--- src/rtl/pipe_mem_arbiter.sv ---
// Single-port memory arbiter between IF fetch and MEM-stage data ports; data wins unless fetch starved.
// Optional stall/starvation counters are present when ARB_PERF_CNT_EN is defined.
module pipe_mem_arbiter #(
    parameter int AW         = 32,
    parameter int DW         = 32,
    parameter int STARVE_MAX = 3
) (
    input  logic              clk,
    input  logic              rst,
    input  logic              if_req,
    input  logic [AW-1:0]     if_addr,
    output logic              if_stall,
    output logic              if_rvalid,
    output logic [DW-1:0]     if_rdata,
    input  logic              dm_req,
    input  logic              dm_we,
    input  logic [AW-1:0]     dm_addr,
    input  logic [DW-1:0]     dm_wdata,
    input  logic [DW/8-1:0]   dm_be,
    output logic              dm_stall,
    output logic              dm_rvalid,
    output logic              dm_wack,
    output logic [DW-1:0]     dm_rdata,
    output logic              mem_req,
    output logic              mem_we,
    output logic [AW-1:0]     mem_addr,
    output logic [DW-1:0]     mem_wdata,
    output logic [DW/8-1:0]   mem_be,
    input  logic              mem_ready,
    input  logic              mem_rvalid,
    input  logic [DW-1:0]     mem_rdata
`ifdef ARB_PERF_CNT_EN
    ,
    output logic [31:0]       perf_if_stall,
    output logic [31:0]       perf_dm_stall,
    output logic [31:0]       perf_starve_hit
`endif
);

    localparam logic [3:0] STARVE_LIM = 4'(STARVE_MAX);

    typedef enum logic [1:0] {S_IDLE, S_REQ, S_RESP} state_t;

    state_t             r_state;
    state_t             w_state_nxt;
    logic               r_owner;        // 1 = data port owns the transaction
    logic [3:0]         r_starve_cnt;
    logic               r_mem_we;
    logic [AW-1:0]      r_mem_addr;
    logic [DW-1:0]      r_mem_wdata;
    logic [DW/8-1:0]    r_mem_be;
    logic [DW-1:0]      r_if_rdata;
    logic [DW-1:0]      r_dm_rdata;
    logic               w_idle;
    logic               w_grant_dm;
    logic               w_grant_if;

    assign w_idle     = (r_state == S_IDLE);
    assign w_grant_dm = w_idle & dm_req & (~if_req | (r_starve_cnt < STARVE_LIM));
    assign w_grant_if = w_idle & if_req & ~w_grant_dm;

    always_ff @(posedge clk or posedge rst) begin
        if (rst) begin
            r_state <= S_IDLE;
        end else begin
            r_state <= w_state_nxt;
        end
    end

    always_comb begin
        w_state_nxt = r_state;
        case (r_state)
            S_IDLE: if (w_grant_dm | w_grant_if) w_state_nxt = S_REQ;
            S_REQ:  if (mem_ready) w_state_nxt = r_mem_we ? S_IDLE : S_RESP;
            S_RESP: if (mem_rvalid) w_state_nxt = S_IDLE;
            default: w_state_nxt = S_IDLE;
        endcase
    end

    always_comb begin
        mem_req   = 1'b0;
        dm_wack   = 1'b0;
        if_rvalid = 1'b0;
        dm_rvalid = 1'b0;
        case (r_state)
            S_REQ: begin
                mem_req = 1'b1;
                dm_wack = mem_ready & r_mem_we;
            end
            S_RESP: begin
                if_rvalid = mem_rvalid & ~r_owner;
                dm_rvalid = mem_rvalid & r_owner;
            end
            default: ;
        endcase
    end

    always_ff @(posedge clk or posedge rst) begin
        if (rst) begin
            r_owner     <= 1'b0;
            r_mem_we    <= 1'b0;
            r_mem_addr  <= '0;
            r_mem_wdata <= '0;
            r_mem_be    <= '0;
        end else if (w_grant_dm) begin
            r_owner     <= 1'b1;
            r_mem_we    <= dm_we;
            r_mem_addr  <= dm_addr;
            r_mem_wdata <= dm_wdata;
            r_mem_be    <= dm_be;
        end else if (w_grant_if) begin
            r_owner     <= 1'b0;
            r_mem_we    <= 1'b0;
            r_mem_addr  <= if_addr;
            r_mem_wdata <= '0;
            r_mem_be    <= '1;
        end
    end

    // Counts data grants that bypassed a waiting fetch; cleared once fetch wins or stops asking.
    always_ff @(posedge clk or posedge rst) begin
        if (rst) begin
            r_starve_cnt <= '0;
        end else if (w_idle) begin
            if (w_grant_dm & if_req) begin
                if (r_starve_cnt != STARVE_LIM) r_starve_cnt <= r_starve_cnt + 4'd1;
            end else if (w_grant_if | ~if_req) begin
                r_starve_cnt <= '0;
            end
        end
    end

    always_ff @(posedge clk or posedge rst) begin
        if (rst) begin
            r_if_rdata <= '0;
            r_dm_rdata <= '0;
        end else begin
            if (if_rvalid) r_if_rdata <= mem_rdata;
            if (dm_rvalid) r_dm_rdata <= mem_rdata;
        end
    end

    assign if_rdata  = if_rvalid ? mem_rdata : r_if_rdata;
    assign dm_rdata  = dm_rvalid ? mem_rdata : r_dm_rdata;
    assign if_stall  = if_req & ~if_rvalid;
    assign dm_stall  = dm_req & ~(dm_rvalid | dm_wack);
    assign mem_we    = r_mem_we;
    assign mem_addr  = r_mem_addr;
    assign mem_wdata = r_mem_wdata;
    assign mem_be    = r_mem_be;

`ifdef ARB_PERF_CNT_EN
    logic [31:0] r_perf_if_stall;
    logic [31:0] r_perf_dm_stall;
    logic [31:0] r_perf_starve_hit;

    always_ff @(posedge clk or posedge rst) begin
        if (rst) begin
            r_perf_if_stall   <= '0;
            r_perf_dm_stall   <= '0;
            r_perf_starve_hit <= '0;
        end else begin
            if (if_stall) r_perf_if_stall <= r_perf_if_stall + 32'd1;
            if (dm_stall) r_perf_dm_stall <= r_perf_dm_stall + 32'd1;
            if (w_grant_if & dm_req) r_perf_starve_hit <= r_perf_starve_hit + 32'd1;
        end
    end

    assign perf_if_stall   = r_perf_if_stall;
    assign perf_dm_stall   = r_perf_dm_stall;
    assign perf_starve_hit = r_perf_starve_hit;
`endif

endmodule

--- config.mk ---
export PLATFORM = asap7
export DESIGN_NAME = pipe_mem_arbiter
export DESIGN_NICKNAME = d
export VERILOG_FILES = /design/src/rtl/pipe_mem_arbiter.sv
export SDC_FILE = /design/constraint.sdc
export NUM_CORES = 1
export LEC_CHECK = 0
export BUFFER_PORTS_ARGS = -buffer_cell BUFx3_ASAP7_75t_R
export CORE_MARGIN = 1
export CORE_UTILIZATION = 40
export CORNER = BC
export DETAILED_ROUTE_END_ITERATION = 16
export GPL_TIMING_DRIVEN = 0
export PLACE_DENSITY = 0.72
export SLEW_MARGIN = 5
export SYNTH_ARGS = -nofsm -noshare
export SYNTH_HDL_FRONTEND = slang
export SYNTH_SLANG_ARGS = --single-unit
--- constraint.sdc ---
# times in ps, capacitances in fF
create_clock -name clk -period 340 [get_ports clk]
set_input_delay 17 -clock clk [delete_from_list [all_inputs] [get_ports clk]]
set_output_delay 17 -clock clk [all_outputs]
set_load 0.5 [all_outputs]
Word-level counts from Yosys, hierarchy flattened
Cells that the tools add are included.
W data, S select, Z words.
Cells by class
  mux-type cells: 23
  equal/unequal tests: 7
  reductions and logical operators: 5
  add/sub/neg operators: 1
  order comparisons: 1
  bitwise logic cells: 19
Operators by type and width (count)
  $mux W32: 6
  $mux W4: 5
  $and A1 B1 Y1: 10
  $mux W2: 4
  $mux W1: 7
  $pmux W2 S3: 1
  $reduce_and A3 Y1: 2
  $not A1 Y1: 5
  $add A4 B1 Y4 const B: 1
  $lt A4 B2 Y1 const B: 1
  $ne A2 B1 Y1 const B: 2
  $ne A2 B2 Y1 const B: 2
  $ne A4 B2 Y1 const B: 1
  $or A1 B1 Y1: 4
  $reduce_bool A2 Y1: 2
  $eq A2 B1 Y1 const B: 1
  $eq A2 B2 Y1 const B: 1
  $logic_not A2 Y1: 1
Word-level totals
  output and inout port bits: 139
  input port bits: 139
  register bits: 140

Depth between registers and ports, before layout
Gate-level depths: netlist (run 1).
  word-level depth: 8
  mapped depth: 6

Least setup slack after synthesis (run 1)
Ideal clock, no wire load.
  kind: register -> register
  start point: register r_state[0]
  end point: register r_mem_wdata[0] (netlist: mem_wdata[0])
  slack: 156.7 ps
  data required time: 325.2 ps
  cell stages (with the launch flop): 6
  path buffers: 2
  arrival: 168.4 ps
  library setup time: 14.8 ps
  clock period less this slack: 183.3 ps
  cell sequence: DFFASRHQNx1 > NAND2x1 > AO21x2 > BUFx3 > BUFx2 > AO22x1
Between the ends
  cells in the longest elaborated chain, start to end: 6
RTL lines
  start: declaration: RTL line 44  | state_t r_state;
  start signal: assignment: RTL line 66  | r_state <= w_state_nxt;
  $logic_not A2 Y1 (*): RTL line 58  | assign w_idle = (r_state == S_IDLE);
  $and A1 B1 Y1 (2 in a row): RTL line 59  | assign w_grant_dm = w_idle & dm_req & (~if_req | (r_starve_cnt < STARVE_LIM));
  $not A1 Y1: RTL line 60  | assign w_grant_if = w_idle & if_req & ~w_grant_dm;
  $and A1 B1 Y1: RTL line 60
  $reduce_bool A2 Y1 (no line)
  end signal: assignment: RTL line 109  | r_mem_wdata <= dm_wdata;
  end: declaration: RTL line 50  | logic [DW-1:0] r_mem_wdata;
Every way passes the cells marked *; elsewhere a longest branch is shown, timed or not.
A chain may end at the register's enable or synchronous reset.

Worst setup path in the final report (run 1)
  start point: register r_state[1]
  end point: output port if_rdata[18]
Between the ends
  cells in the longest elaborated chain, start to end: 3
RTL lines
  $eq A2 B2 Y1: RTL line 85  | case (r_state)
  $mux W1: RTL line 85
  $mux W32
  end: declaration: RTL line 14  | output logic [DW-1:0] if_rdata,
No other way between the ends.

==> metrics.csv, run 1 <==
metric,value,unit
GR Util All Layers,11.14,%
Yosys reg bits,138,
power density over the cells,24800,nW/um^2
Num CTS Buffers,17,
switch share,30.62,%
Critical Path AT,262,ps
leakage power,76.40,nW
DRC violations left,0,
H-Tree Depth,4,
GPL Wtd Cong,0.5577,
placed insts,1070,
number of cells on the critical path,7,
clk sink count,138,
RSZ-0062 raised after global routing,no,
Max Freq,3591,MHz
hold crit path type,in2reg,
most frequent CP cell,BUFx3,
DRT Wirelength,2.755,mm
CTS max path bufs,2,
die span in x,16.80,um
slew margin rel.,75.70,%
"Distinct cells, synth",25,
Finished Layout Cells,1435,
Post-Syn Area,87.60,um^2
share of layout cells above drive strength 1,54.94,%
CP Data Required Time,323,ps
FF-to-FF setup slack,116,ps
Hold Fails Final Rpt,0,
fill count,959,
vias in the first global route,7902,
FF+latch area,52.31,um^2
largest incremental delay on the critical path,49,ps
Vias,8841,
Startpoint Class,flop,
Worst-Margin Slew,77.77,ps
Root Buffer,BUFx4,
die height,16.80,um
hold depth,5,
combinational share of power,51.6,%
Post-CTS Setup Bufs,0,
first-pass GRT wire length,4.016,mm
Synth warnings,1,
Via density,6.161,
Initial Utilization,40.75,%
Pwr Total,0.003771,W
switching power,0.001155,W
setup tns final,0,ps
IO buf count,277,
count of final max-slew check failures,0,
WS Path Type,reg2out,
area taken by multi-input logic gates,28.18,um^2
Slowest cell on crit path,DFFASRHQNx1,
global route total overflow,0,
internal power,0.002616,W
post-synthesis sequential area ratio,59.72,%
"Area growth, synth to finish",73.58,%
number of buffer and inverter stages on the critical path,4,
most frequent cells in the layout,"BUFx2, BUFx3, DFFASRHQNx1, TIEHIx1, INVx1",
largest fanout on the critical path,10,
Peak VDD IR,0.006320,V
max_cap viols,0,
crit-path leading delay family,buffers and inverters,
"commonest non-fill, non-tap cell in the layout",BUFx2,
Synth Instances,545,
Crit. End Element,output port,
synthesized area per cell,0.1607,um^2
first-pass detailed-route iteration total,4,
post-route ant nets,0,
die footprint,282.2,um^2
fin nets,1454,
minimum clock period,278.5,ps
Avg WL per Cell,1.920,um
Worst-Skew Late Latency,61,ps
sequential power share,31.7,%
clock group share of total power,16.7,%
Antenna Cells,0,
outcome,"finished, final reports clean",
CTS tree,built,
largest net degree at the start of global routing,43,
initial drt markers,144,
fin crit share,81.91,%
core area,214.9,um^2
clock skew,3.006,ps
Clock Pin Slew Worst Setup and Hold Paths,13,ps
endpoints failing setup,0,
I/O Pins,278,
row cnt,54,
R2R depth,6,
CP cell instances,"INVx1, AND4x1, BUFx3, BUFx3, NOR2x1, AO21x1, BUFx3",
DP Wirelength,1.759,mm
==> final cells by class <==
cell class / instances / area share (%)
Tie cell: 138 / 3.970
Clock inverter: 10 / 1.026
Buffer: 41 / 2.282
Multi-Input combinational cell: 283 / 18.53
Tap cell: 108 / 2.071
Sequential cell: 138 / 34.40
Inverter: 82 / 2.378
Timing Repair Buffer: 614 / 32.58
Clock buffer: 21 / 2.752
==> worst min-delay path, cell delays in order <==
cell    delay [ps]
BUFx2           11
BUFx3           11
BUFx2           12
AO22x1          14
BUFx2           12
==> kinds of logic (layout without fill, tap and decap cells) <==
kind of cell	Yosys count	in the layout	share of synthesized area, %
buffers and inverters	123	768	8.056
flip-flops	138	138	59.72
AO/OA/AOI/OAI	142	142	17.36
other	1	138	0.04993
AND/OR/NAND/NOR	141	141	14.81
==> Yosys cell counts, drive strengths merged <==
cell type    n  share of area (%)
DFFASRHQN  138                 60
AND4         3               0.35
AOI22        4               0.67
OR3         32                3.2
BUF         41                4.0
AND3         3               0.30
NOR3         1               0.18
NAND2        1               0.10
INV         82                4.1
AO32         2               0.27
OR2          1               0.10
OA211       33                4.4
NOR2        66                6.6
AO21        69                6.9
AO22        33                5.0
TIEHI        1              0.050
OA21         1               0.12
AND2         2               0.27
OR4         32                3.7
==> stage by stage <==
step	setup WS, ps	util, %	hold WS [ps]	cell area, um^2
after floorplan	65.46	-	17.78	93.59
after global placement	-12.66	56.28	29.31	121.0
after detailed placement	127.4	56.74	27.72	122.0
after CTS	61.88	66.91	-29.88	143.8
after global routing	49.68	70.74	0.1192	152.1
final	61.49	70.74	2.304	152.1
==> final timing paths <==
check | startpoint | endpoint
min in group asynchronous | rst | r_if_rdata[5]
max in group asynchronous | rst | mem_addr[23]
min | dm_wdata[2] | mem_wdata[2]
max | r_state[1] | if_rdata[18]
max reg2reg | r_state[0] | mem_wdata[15]
min reg2reg | mem_be[2] | mem_be[2]
==> what timing repair did <==
item                                    4_1_cts  5_1_grt
endpoints found under the hold margin       221       58
resized for setup                             0        0
endpoints found under the setup margin        0        0
hold buffers                                221      113
==> sequential cells by signal, indices dropped and copies added, names as in the netlist <==
name          flops
r_state           2
mem_be            4
mem_we            1
r_if_rdata       32
mem_wdata        32
mem_addr         32
r_starve_cnt      2
r_owner           1
r_dm_rdata       32
==> power by group through the flow <==
stage	Sequential [W]	Clock, W	Combinational [W]
floorplan	0.00120	0	0.000901
global placement	0.00121	0	0.00155
detailed placement	0.00121	0	0.00156
CTS	0.00119	0.000634	0.00177
global route	0.00121	0.000654	0.00203
finish	0.00120	0.000630	0.00195
==> routing by layer <==
metal	global-route usage (%)	up-vias	wire, um
M6	0	0	0
M2	23.60	4666	899
M4	5.326	181	361
M5	4.177	2	153
M1	-	3245	-
M7	0	-	0
M3	21.85	747	1340
No activity file was read; power rests on OpenSTA's default activity.
==> run 2, diff against run 1 <==
==> constraint.sdc (replaced) <==
# times in ps, capacitances in fF
create_clock -name clk -period 280 [get_ports clk]
set_input_delay 14 -clock clk [delete_from_list [all_inputs] [get_ports clk]]
set_output_delay 14 -clock clk [all_outputs]
set_load 0.5 [all_outputs]
==> metrics.csv, run 2 (synthesis gave the netlist of run 1 again) <==
metric,value,unit,change
global route total overflow,0,,unchanged
WS Path Type,reg2out,,
Crit. End Element,output port,,
Hold Fails Final Rpt,0,,unchanged
Worst R2R End,mem_wdata[15],,
largest fanout on the critical path,10,,unchanged
Util after Layout,73.32,%,+2.6 points
share of layout cells above drive strength 1,57.35,%,+2.4 points
vias in the first global route,7905,,+0.038%
endpoints failing setup,0,,unchanged
R2R depth,6,,unchanged
H-Tree Depth,4,,unchanged
die height,16.80,um,unchanged
DRT Wirelength,3.023,mm,+9.7%
outcome,"finished, final reports clean",,
Worst-Skew Late Latency,61,ps,about the same
FF-to-FF setup slack,52,ps,-65 ps
first-pass GRT wire length,4.021,mm,+0.12%
clk sink count,138,,unchanged
Antenna Cells,0,,unchanged
fin nets,1529,,+5.2%
RSZ-0062 raised after global routing,no,,
Num CTS Buffers,17,,unchanged
crit path capture,if_rdata[18],,
power density over the cells,29440,nW/um^2,+19%
leakage power,79.81,nW,+4.5%
core area,214.9,um^2,unchanged
Max Freq,3791,MHz,
max_cap viols,0,,unchanged
Vias,9378,,+6.1%
M3 routed wirelength,1.526,mm,+14%
CTS max path bufs,2,,unchanged
Finished Layout Cells,1510,,+5.2%
Initial Utilization,40.75,%,unchanged
"Area growth, synth to finish",79.91,%,
row cnt,54,,unchanged
"commonest non-fill, non-tap cell in the layout",BUFx2,,
RR Startpoint,r_state[0],,
fin crit share,94.21,%,
Pwr Total,0.004639,W,+23%
die footprint,282.2,um^2,unchanged
clock skew,3.128,ps,+0.1219 ps
IO buf count,277,,unchanged
first-pass detailed-route iteration total,4,,unchanged
die span in x,16.80,um,unchanged
Avg WL per Cell,2.002,um,+4.3%
minimum clock period,263.8,ps,
post-route ant nets,0,,unchanged
smallest hold slack,2.949,ps,+0.6451 ps
most frequent cells in the layout,"BUFx2, BUFx3, DFFASRHQNx1, TIEHIx1, INVx1",,
DRC violations left,0,,unchanged
Root Buffer,BUFx4,,
Peak VDD IR,0.007803,V,+23%
wl on M2,921,um,+2.4%
initial drt markers,182,,+26%
slew margin rel.,73.53,%,-2.2 points
Critical Path AT,250,ps,-12 ps
Startpoint Class,flop,,
setup tns final,0,ps,unchanged
fill count,901,,-6.0%
Via density,6.211,,+0.81%
CTS tree,built,,
count of final max-slew check failures,0,,unchanged
largest net degree at the start of global routing,43,,unchanged
CP Data Required Time,266,ps,-57 ps
I/O Pins,278,,unchanged
GR Util All Layers,11.15,%,+0.014 points
GPL Wtd Cong,0.5577,,unchanged
Worst-Margin Slew,84.70,ps,+6.931 ps
DP Wirelength,1.759,mm,unchanged
placed insts,1070,,unchanged
critical path startpoint,r_state[0],,
WL M4,424,um,+17%
Clock Pin Slew Worst Setup and Hold Paths,12,ps,about the same
hold crit path type,in2reg,,
## run 2: report_power, final
group | switching (W) | internal [W]
sequential | 0.000157 | 0.00130
combinational | 0.000957 | 0.00146
clock | 0.000325 | 0.000441
total | 0.00144 | 0.00320
## run 2: final cells by class
type | count | area, um^2 | share of cell area, %
inverters | 82 | 3.616 | 2.294
clock inverters | 10 | 1.560 | 0.9899
repair buffers | 689 | 55.02 | 34.92
clock buffers | 21 | 4.184 | 2.655
tie cells | 138 | 6.036 | 3.830
multi-input cells | 283 | 28.18 | 17.88
well taps | 108 | 3.149 | 1.998
plain buffers | 41 | 3.528 | 2.239
flip-flops and latches | 138 | 52.31 | 33.19
## run 2: through the flow
stage                     instance area (um^2)  setup WS (ps)
after floorplan                          93.59          8.459
after global placement                   121.0         -69.66
after detailed placement                 122.0          70.37
after CTS                                143.9          4.884
after global routing                     157.6          5.059
final                                    157.6          16.23
## run 2: critical path: stages (launching register included)
cell         delay (ps)
DFFASRHQNx1          58
AND4x1               33
BUFx3                25
BUFx4f               25
NOR2x1               10
AO21x1               19
BUFx3                14
## run 2: repair_timing
action,in CTS,in global routing
endpoints found under the setup margin,0,20
gates resized for setup,0,2
setup buffers,0,1
hold endpoints to repair,235,77
hold buffers,222,186
## run 2: how the worst min path moves through the flow
stage                  startpoint        endpoint  slack, ps  depth (start not counted)
floorplan                dm_be[0]       mem_be[0]         15                          2
global placement         dm_be[1]       mem_be[1]         26                          3
detailed placement            rst   mem_wdata[31]         25                          2
CTS                 mem_rdata[19]  r_if_rdata[19]        -33                          2
global route          dm_wdata[0]    mem_wdata[0]        0.1                          5
finish               dm_wdata[19]   mem_wdata[19]          3                          5
## run 2: layer usage
layer	vias to the layer above	part of all wire, %	track usage, %
M5	0	5.0	4.177
M7	-	0	0
M6	0	0	0
M4	188	14	5.326
M3	896	50	21.86
M1	3395	-	-
M2	4899	30	23.66
==> run 3, diff against run 2 <==
--- a/config.mk
+++ b/config.mk
@@ -7,11 +7,12 @@
 export LEC_CHECK = 0
 export BUFFER_PORTS_ARGS = -buffer_cell BUFx3_ASAP7_75t_R
 export CORE_MARGIN = 1
-export CORE_UTILIZATION = 40
+export CORE_UTILIZATION = 47
 export CORNER = BC
 export DETAILED_ROUTE_END_ITERATION = 16
 export GPL_TIMING_DRIVEN = 0
-export PLACE_DENSITY = 0.72
+export PLACE_DENSITY = 0.82
+export SKIP_LAST_GASP = 1
 export SLEW_MARGIN = 5
 export SYNTH_ARGS = -nofsm -noshare
 export SYNTH_HDL_FRONTEND = slang
==> metrics.csv, run 3 (synthesis gave the netlist of run 1 again) <==
metric,value,unit,change
outcome,"finished, final reports clean",,
clock skew,3.977,ps,+0.8484 ps
"Area growth, synth to finish",76.46,%,
I/O Pins,278,,unchanged
RSZ-0062 raised after global routing,no,,
Worst-Skew Late Latency,62,ps,about the same
post-route ant nets,0,,unchanged
count of final max-slew check failures,0,,unchanged
Initial Utilization,47.68,%,+6.9 points
largest fanout on the critical path,10,,unchanged
pre-CTS setup slack,72.67,ps,+2.296 ps
die footprint,245.0,um^2,-13%
minimum clock period,272.8,ps,+9.025 ps
core area,183.7,um^2,-15%
CTS tree,built,,
Critical Path AT,259,ps,+9 ps
power density over the cells,30450,nW/um^2,+3.4%
first-pass GRT wire length,4.340,mm,+7.9%
Num CTS Buffers,17,,unchanged
Vias,9637,,+2.8%
initial drt markers,206,,+13%
CP Data Required Time,266,ps,about the same
Peak VDD IR,0.008399,V,+7.6%
Avg WL per Cell,2.295,um,+15%
DRC violations left,0,,unchanged
max_cap viols,0,,unchanged
Hold EP,mem_addr[18],,
setup tns final,0,ps,unchanged
GPL Wtd Cong,0.5600,,+0.41%
Crit. End Element,output port,,
"commonest non-fill, non-tap cell in the layout",BUFx2,,
DRT Wirelength,3.371,mm,+12%
WS Path Type,reg2out,,
first-pass detailed-route iteration total,4,,unchanged
placed insts,1061,,-0.84%
hold crit path type,in2reg,,
fin nets,1495,,-2.2%
clk sink count,138,,unchanged
most frequent cells in the layout,"BUFx2, BUFx3, DFFASRHQNx1, TIEHIx1, INVx1",,
smallest hold slack,1.682,ps,-1.267 ps
Worst R2R End,mem_wdata[5],,
Clock Pin Slew Worst Setup and Hold Paths,12,ps,about the same
Hold Fails Final Rpt,0,,unchanged
die span in x,15.65,um,-6.8%
H-Tree Depth,4,,unchanged
RR Startpoint,r_state[0],,
fin crit share,97.43,%,+3.2 points
DP Wirelength,1.735,mm,-1.3%
endpoints failing setup,0,,unchanged
IO buf count,277,,unchanged
Antenna Cells,0,,unchanged
hold_sp,dm_addr[18],,
largest net degree at the start of global routing,59,,+37%
fill count,652,,-28%
R2R depth,6,,unchanged
Worst-Margin Slew,106.2,ps,+21.51 ps
Max Freq,3666,MHz,-3.3%
row cnt,50,,-7.4%
share of layout cells above drive strength 1,56.39,%,-0.96 points
hold depth,4,,-1
slew margin rel.,66.81,%,-6.7 points
Root Buffer,BUFx4,,
GR Util All Layers,14.24,%,+3.1 points
CTS max path bufs,2,,unchanged
die height,15.65,um,-6.8%
Finished Layout Cells,1469,,-2.7%
vias in the first global route,8167,,+3.3%
Setup WS post-layout,7.201,ps,-9.025 ps
leakage power,78.13,nW,-2.1%
Via density,6.560,,+5.6%
global route total overflow,0,,unchanged
Startpoint Class,flop,,
FF-to-FF setup slack,49,ps,-2 ps
==> run 3: cell count changes in the layout (fill, tap and decap cells not counted), sizes merged <==
cell     delta
INV         +1
BUF        -33
CKINVDC     -1
==> run 3: power by group <==
group          internal (W)  switching [W]
logic               0.00145       0.000998
registers           0.00130       0.000176
clock network      0.000453       0.000332
==> run 3: area by class of cell <==
| class | count | area [um^2] | share of cell area, % |
|---|---|---|---|
| clock buffer | 22 | 4.316 | 2.792 |
| sequential | 138 | 52.31 | 33.84 |
| tap | 100 | 2.916 | 1.886 |
| tie | 138 | 6.036 | 3.905 |
| timing repair buffer | 655 | 52.28 | 33.82 |
| multi-input combinational | 283 | 28.18 | 18.23 |
| inverter | 82 | 3.630 | 2.349 |
| clock inverter | 10 | 1.371 | 0.8866 |
| buffer | 41 | 3.528 | 2.283 |
==> run 3: what timing repair did <==
| action | in CTS | in global routing |
|---|---|---|
| setup buffers | 0 | 0 |
| setup endpoints to repair | 0 | 20 |
| hold endpoints to repair | 174 | 64 |
| gates resized for setup | 0 | 3 |
| hold buffers | 219 | 157 |
==> run 3: worst max-delay path: stages, from the launching register on <==
cell	delay, ps
DFFASRHQNx1	52
INVx2	15
AND4x1	30
BUFx3	25
BUFx4f	25
NOR2x1	10
AO21x1	20
BUFx3	14
==> run 3: how the worst max path moves through the flow <==
stage	start	to	slack [ps]	cells after the start
floorplan	rst	mem_addr[0]	8	1
global placement	rst	r_dm_rdata[24]	-63	2
detailed placement	r_state[0]	mem_wdata[31]	73	5
CTS	r_state[1]	dm_rdata[17]	7	7
global route	r_state[1]	if_rdata[17]	0.6	7
finish	r_state[1]	dm_rdata[19]	7	7
==> run 3: per-stage QoR <==
stage / total power (W) / cell area (um^2) / util [%]
after floorplan: 0.002555 / 93.59 / -
after global placement: 0.003347 / 120.7 / 65.72
after detailed placement: 0.003363 / 121.4 / 66.09
after CTS: 0.004381 / 143.1 / 77.87
after global routing: 0.004812 / 154.6 / 84.14
final: 0.004707 / 154.6 / 84.14
==> run 3: metal layers <==
layer	global-route usage [%]	vias to the layer above	wire length, um
M1	-	3328	-
M2	26.38	4990	872
M3	30.77	1085	1791
M4	6.344	234	454
M5	6.194	0	253
M6	0	0	0
M7	0	-	0
